**src/rtl/keyexp_mem.sv**
```systemverilog
`default_nettype none
// +--------------------------------------------------------------------------+
// | keyexp_mem : on-chip AES-128/192/256 key expansion into a 128-bit        |
// |              round-key store with a registered, enable-gated read port.  |
// | Revision   : 1.0                                                         |
// +--------------------------------------------------------------------------+

module sbox (
   input  logic [7:0] a,
   output logic [7:0] y
);
   localparam logic [0:255][7:0] c_table = {
      128'h637c777bf26b6fc53001672bfed7ab76, 128'hca82c97dfa5947f0add4a2af9ca472c0,
      128'hb7fd9326363ff7cc34a5e5f171d83115, 128'h04c723c31896059a071280e2eb27b275,
      128'h09832c1a1b6e5aa0523bd6b329e32f84, 128'h53d100ed20fcb15b6acbbe394a4c58cf,
      128'hd0efaafb434d338545f9027f503c9fa8, 128'h51a3408f929d38f5bcb6da2110fff3d2,
      128'hcd0c13ec5f974417c4a77e3d645d1973, 128'h60814fdc222a908846eeb814de5e0bdb,
      128'he0323a0a4906245cc2d3ac629195e479, 128'he7c8376d8dd54ea96c56f4ea657aae08,
      128'hba78252e1ca6b4c6e8dd741f4bbd8b8a, 128'h703eb5664803f60e613557b986c11d9e,
      128'he1f8981169d98e949b1e87e9ce5528df, 128'h8ca1890dbfe6426841992d0fb054bb16
   };
   assign y = c_table[a];
endmodule

module keyexp_mem #(
   parameter int NK     = 4,
   parameter int ADDR_W = 4
) (
   input  logic              clock,
   input  logic              reset_n,
   input  logic              start,
   input  logic [255:0]      key_in,
   input  logic [ADDR_W-1:0] add,
   input  logic              en,
   output logic [127:0]      dout,
   output logic              busy,
   output logic              ready
);
   localparam int NR      = NK + 6;
   localparam int c_words = 4 * (NR + 1);
   localparam int c_idx_w = $clog2(c_words);

   if (!(NK == 4 || NK == 6 || NK == 8)) begin : g_bad_nk
      $error("keyexp_mem: NK must be 4, 6 or 8");
   end
   if ((2 ** ADDR_W) < (NR + 1)) begin : g_bad_addr
      $error("keyexp_mem: ADDR_W too narrow for NR+1 round keys");
   end
   if (NK < 8) begin : g_unused_key
      logic w_unused_key;
      assign w_unused_key = ^key_in[255:32*NK];
   end

   typedef enum logic [0:0] {S_IDLE = 1'b0, S_EXPAND = 1'b1} state_t;

   state_t               r_state;
   logic [31:0]          r_win [0:NK-1];
   logic [c_idx_w-1:0]   r_i;
   logic [2:0]           r_mod;
   logic [7:0]           r_rcon;
   logic [31:0]          r_mem [0:c_words-1];

   logic                 w_key_phase;
   logic [31:0]          w_prev;
   logic [31:0]          w_sub_in;
   logic [31:0]          w_sub;
   logic [31:0]          w_temp;
   logic [31:0]          w_new;
   logic [c_idx_w-1:0]   w_base;
   logic [127:0]         w_rd_row;

   // r_win always holds the last NK words, oldest in slot 0; during the key
   // phase it simply rotates, so slot 0 presents key word i.
   assign w_key_phase = (r_i < c_idx_w'(NK));
   assign w_prev      = r_win[NK-1];
   assign w_sub_in    = (r_mod == 3'd0) ? {w_prev[23:0], w_prev[31:24]} : w_prev;

   for (genvar b = 0; b < 4; b++) begin : g_sbox
      sbox u_sbox (.a(w_sub_in[8*b +: 8]), .y(w_sub[8*b +: 8]));
   end

   always_comb begin
      w_temp = w_prev;
      if (r_mod == 3'd0)
         w_temp = w_sub ^ {r_rcon, 24'h0};
      else if (NK == 8 && r_mod == 3'd4)
         w_temp = w_sub;
      w_new = w_key_phase ? r_win[0] : (r_win[0] ^ w_temp);
   end

   always_comb begin
      w_base   = c_idx_w'({add, 2'b00});
      w_rd_row = {r_mem[w_base], r_mem[w_base + c_idx_w'(1)],
                  r_mem[w_base + c_idx_w'(2)], r_mem[w_base + c_idx_w'(3)]};
   end

   // Store is deliberately not reset.
   always_ff @(posedge clock) begin
      if (r_state == S_EXPAND)
         r_mem[r_i] <= w_new;
   end

   always_ff @(posedge clock or negedge reset_n) begin
      if (!reset_n) begin
         r_state <= S_IDLE;
         r_i     <= '0;
         r_mod   <= '0;
         r_rcon  <= 8'h01;
         busy    <= 1'b0;
         ready   <= 1'b0;
         dout    <= '0;
         for (int j = 0; j < NK; j++) r_win[j] <= '0;
      end else begin
         if (en)
            dout <= (add > ADDR_W'(NR)) ? 128'h0 : w_rd_row;
         case (r_state)
            S_IDLE: begin
               if (start) begin
                  for (int j = 0; j < NK; j++) r_win[j] <= key_in[32*(NK-j)-1 -: 32];
                  r_i     <= '0;
                  r_mod   <= '0;
                  r_rcon  <= 8'h01;
                  busy    <= 1'b1;
                  ready   <= 1'b0;
                  r_state <= S_EXPAND;
               end
            end
            S_EXPAND: begin
               for (int j = 0; j < NK - 1; j++) r_win[j] <= r_win[j+1];
               r_win[NK-1] <= w_new;
               r_i   <= r_i + c_idx_w'(1);
               r_mod <= (r_mod == 3'(NK - 1)) ? 3'd0 : r_mod + 3'd1;
               if (!w_key_phase && r_mod == 3'd0)
                  r_rcon <= {r_rcon[6:0], 1'b0} ^ (r_rcon[7] ? 8'h1b : 8'h00);
               if (r_i == c_idx_w'(c_words - 1)) begin
                  busy    <= 1'b0;
                  ready   <= 1'b1;
                  r_state <= S_IDLE;
               end
            end
            default: r_state <= S_IDLE;
         endcase
      end
   end
endmodule

`default_nettype wire

```
**config.mk**
```make
export PLATFORM = asap7
export DESIGN_NAME = keyexp_mem
export DESIGN_NICKNAME = d
export VERILOG_FILES = /design/src/rtl/keyexp_mem.sv
export SDC_FILE = /design/constraint.sdc
export NUM_CORES = 2
export LEC_CHECK = 0
export BUFFER_PORTS_ARGS = -buffer_cell BUFx4_ASAP7_75t_R
export CAP_MARGIN = 20
export CORE_ASPECT_RATIO = 1.4
export CORE_MARGIN = 1
export CORE_UTILIZATION = 40
export CORNER = BC
export DETAILED_ROUTE_END_ITERATION = 10
export PLACE_DENSITY = 0.68
export SLEW_MARGIN = 20
export SYNTH_ARGS = -nofsm -noshare
export SYNTH_HDL_FRONTEND = slang
export SYNTH_SLANG_ARGS = --single-unit
export TNS_END_PERCENT = 30
```
**constraint.sdc**
```tcl
# times in ps, capacitances in fF
create_clock -name clock -period 360 [get_ports clock]
set_input_delay 18 -clock clock [delete_from_list [all_inputs] [get_ports clock]]
set_output_delay 18 -clock clock [all_outputs]
set_load 2 [all_outputs]
```
==> metrics.csv <==
stage,metric,value,unit
status,status,"finished, violations left",
status,failing checks,setup timing,
sta,final setup margin,-69.72,ps
layout,final core utilization,46.50,%
layout,nets@finish,13505,
power,Max VDD drop,0.01637,V
floorplanning,die area,3864,um2
sta,Final Setup Violations,1377,
sta,post-route minimum period,429.7,ps
setup_path,R2R cell count,17,
setup_path,Worst Setup End Kind,flip-flop,
layout,Layout area overhead,15.88,%
place,Post-Place Cells,12959,
job,Max-Cap Viols,0,
layout,Inserted Diodes,0,
global_routing,gr ovfl total,0,
synth,most used flip-flop cell after synthesis,DFFHQNx1,
layout,most frequent cells in the layout,"AO21x1, DFFHQNx1, BUFx2",
clocking,H-tree depth reported by CTS,3,
floorplanning,Starting Density,40.13,%
layout,fin area,1676,um2
setup_path,worst reg2reg startpoint,r_mod[0],
synth,Syn Inst Count,11602,
global_routing,largest net degree at the start of global routing,89,
detailed_routing,starting DRC count in detailed routing,3440,
sta,slew margin rel.,20.79,%
detailed_routing,routed via count,123493,
setup_path,Reg2Reg Setup Slack,-70,ps
sta,Final Hold Viols,0,
detailed_routing,DR WL/cell,3.434,um
setup_path,startpoint types,flip-flop,
floorplanning,Rows,263,
clocking,Clock Latency Late Sink,96,ps
synth,post-synthesis sequential area ratio,35.62,%
detailed_routing,Residual DRC,0,
global_routing,vias in the first global route,104923,
synth,"flops & latches, synth",1684,
detailed_routing,Post-Route WL,48420,um
place,DP HPWL,32540,um
setup_path,CP required,443,ps
sta,Setup Skew,16.65,ps
global_routing,first-pass GRT wire length,67830,um
power,P per Cell Area,37470,nW/um2
sta,max-slew violations,0,
hold_path,HP Class,input pin to flip-flop,
sta,FMAX,2.327,GHz
detailed_routing,Pre-antenna DRT Iters,6,
setup_path,crit-path max FO,31,
clocking,CTS Buf Count,85,
clocking,Root Buffer,BUFx16f,
global_routing,GRT Total Usage,14.28,%
floorplanning,Die Span Y,73.15,um
sta,Final Cycle Share,119.4,%
setup_path,FF-to-FF End,r_mem[37][20],
clocking,CTS max path bufs,3,
place,gp weighted congestion,0.6756,
layout,Post-Layout Cell Count,14098,
synth,post-synthesis cell type count,49,
setup_path,critical path launch point,r_mod[0],
sta,RSZ-0062 raised after global routing,yes,
floorplanning,core box area,3604,um2
layout,area of the multi-input gates,824.5,um2
floorplanning,I/O pins,394,
clocking,clock-pin slew on the worst setup and hold paths,18,ps
layout,share of cells above drive strength 1,39.34,%
synth,"Avg Cell Area, Syn",0.1247,um2
place,Port-buffer cells,265,
setup_path,type of the worst setup path,flip-flop to flip-flop,
detailed_routing,ANT nets after route,0,
layout,register area,515.2,um2
synth,Post-synth ARST share,16.39,%
synth,yosys warns,1,
setup_path,crit path DAT,513,ps
floorplanning,Die X,52.82,um
clocking,CTS tree,done,
synth,"Cell Area, Synth",1446,um2
power,P_leak,1064,nW
sta,worst slew pin tran,253.5,ps
layout,"most common cell after layout, fill and taps aside",AO21x1,
place,Area after DPL,1549,um2
layout,fillers,17298,
detailed_routing,DR vias/cell,8.760,
clocking,clk sinks,1684,
setup_path,CP endpoint,r_mem[37][20],
sta,TNS Setup,-67436,ps
worst min path at each step:
stage | startpoint | endpoint | slack, ps | cells past startpoint
floorplan | reset_n | r_rcon[0] | -8 | 0
global placement | reset_n | dout[36] | 24 | 1
detailed placement | reset_n | dout[36] | 23 | 1
CTS | start | w_prev[24] | 0.07 | 9
global route | key_in[15] | w_prev[15] | 19 | 8
finish | key_in[15] | w_prev[15] | 27 | 8
final cells by class:
| cell class | count | area share (%) |
|---|---|---|
| well taps | 791 | 1.376 |
| flip-flops and latches | 1684 | 30.74 |
| multi-input cells | 8376 | 49.19 |
| tie cells | 276 | 0.7203 |
| inverters | 244 | 0.6455 |
| repair buffers | 2574 | 14.43 |
| clock inverters | 22 | 0.3010 |
| clock buffers | 131 | 2.591 |
stage by stage:
stage               power (mW)  hold WS (ps)  setup slack (ps)
floorplan                44.09        -7.792            -1.616
global placement         54.36         23.92            -62.33
detailed placement       54.44         23.35            -63.81
CTS                      61.55       0.06846            -72.02
global route             64.07         19.35            -70.42
finish                   62.80         27.20            -69.72
cells by family (layout without fill, tap and decap cells):
logic type               after synthesis  after routing  share of synthesized area [%]
other                                  1            276                       0.003024
AO/OA/AOI/OAI                       4660           4660                          33.72
buffers and inverters               1542           2971                          7.513
flip-flops                          1684           1684                          35.62
AND/OR/NAND/NOR                     3655           3656                          22.50
adder cells (fa/ha/maj)               10             10                        0.09072
XOR/XNOR                              50             50                         0.5544
cells in the mapped netlist, types with 23 or more instances:
| cell type | count | area (um2) |
|---|---|---|
| AOI221x1 | 75 | 15.31 |
| AO221x1 | 161 | 23.47 |
| AO22x1 | 37 | 4.855 |
| AND4x1 | 157 | 16.02 |
| OR3x1 | 219 | 19.16 |
| OA21x2 | 638 | 65.11 |
| OA211x2 | 570 | 66.48 |
| INVx1 | 244 | 10.67 |
| OAI21x1 | 62 | 7.232 |
| AO32x1 | 119 | 13.88 |
| AOI21x1 | 241 | 28.11 |
| NAND2x1 | 946 | 82.76 |
| OR4x1 | 96 | 9.798 |
| DFFHQNx1 | 1408 | 410.6 |
| DFFASRHQNx1 | 276 | 104.6 |
| AND3x1 | 255 | 22.31 |
| BUFx3 | 142 | 12.42 |
| NOR2x1 | 840 | 73.48 |
| BUFx2 | 1137 | 82.89 |
| AOI211x1 | 29 | 5.074 |
| OR2x2 | 159 | 13.91 |
| OAI22x1 | 135 | 19.68 |
| AND2x2 | 940 | 82.23 |
| AO21x1 | 2476 | 216.6 |
| XNOR2x2 | 38 | 6.094 |
| OA31x2 | 23 | 5.030 |
sequential cells by signal, summed over array words and instances (netlist names):
name / flops
r_win: 96
r_mod: 3
w_prev: 32
r_mem: 1408
busy: 1
r_i: 6
r_rcon: 8
dout: 128
ready: 1
r_state: 1
where the power goes:
| group | total, mW | switching, mW | internal, mW | leakage [nW] |
|---|---|---|---|---|
| sequential | 15.2 | 2.45 | 12.7 | 232 |
| combinational | 41.2 | 20.8 | 20.4 | 785 |
| clock | 6.36 | 2.69 | 3.66 | 47.1 |
| total | 62.8 | 26.0 | 36.8 | 1060 |
metal layers:
layer	wire length [um]	GRT usage (%)	vias to the layer above
M1	-	-	43745
M4	6787	4.224	1283
M6	8	0.01436	8
M2	14990	30.38	67647
M3	23980	29.98	10790
M5	2621	4.916	20
M7	29	0.08072	-
timing repair:
item / CTS / global route
hold buffers: 939 / 0
setup buffers: 14 / 15
hold endpoints to repair: 535 / 0
pin swaps: 23 / 21
setup endpoints to repair: 1378 / 1378
gates cloned: 6 / 10
critical path: stages (launching register included):
cell and delay [ps]:
DFFASRHQNx1 44, BUFx6f 18, NAND3x2 22, BUFx6f 21
BUFx4f 17, AOI21x1 13, BUFx10 26, BUFx6f 21
AND3x1 14, AO21x1 16, AO222x2 33, AOI21x1 10
OA211x2 21, OA31x2 21, XNOR2x2 32, BUFx6f 20
BUFx6f 21, AO21x1 18
Power figures use the tool's default switching activity.
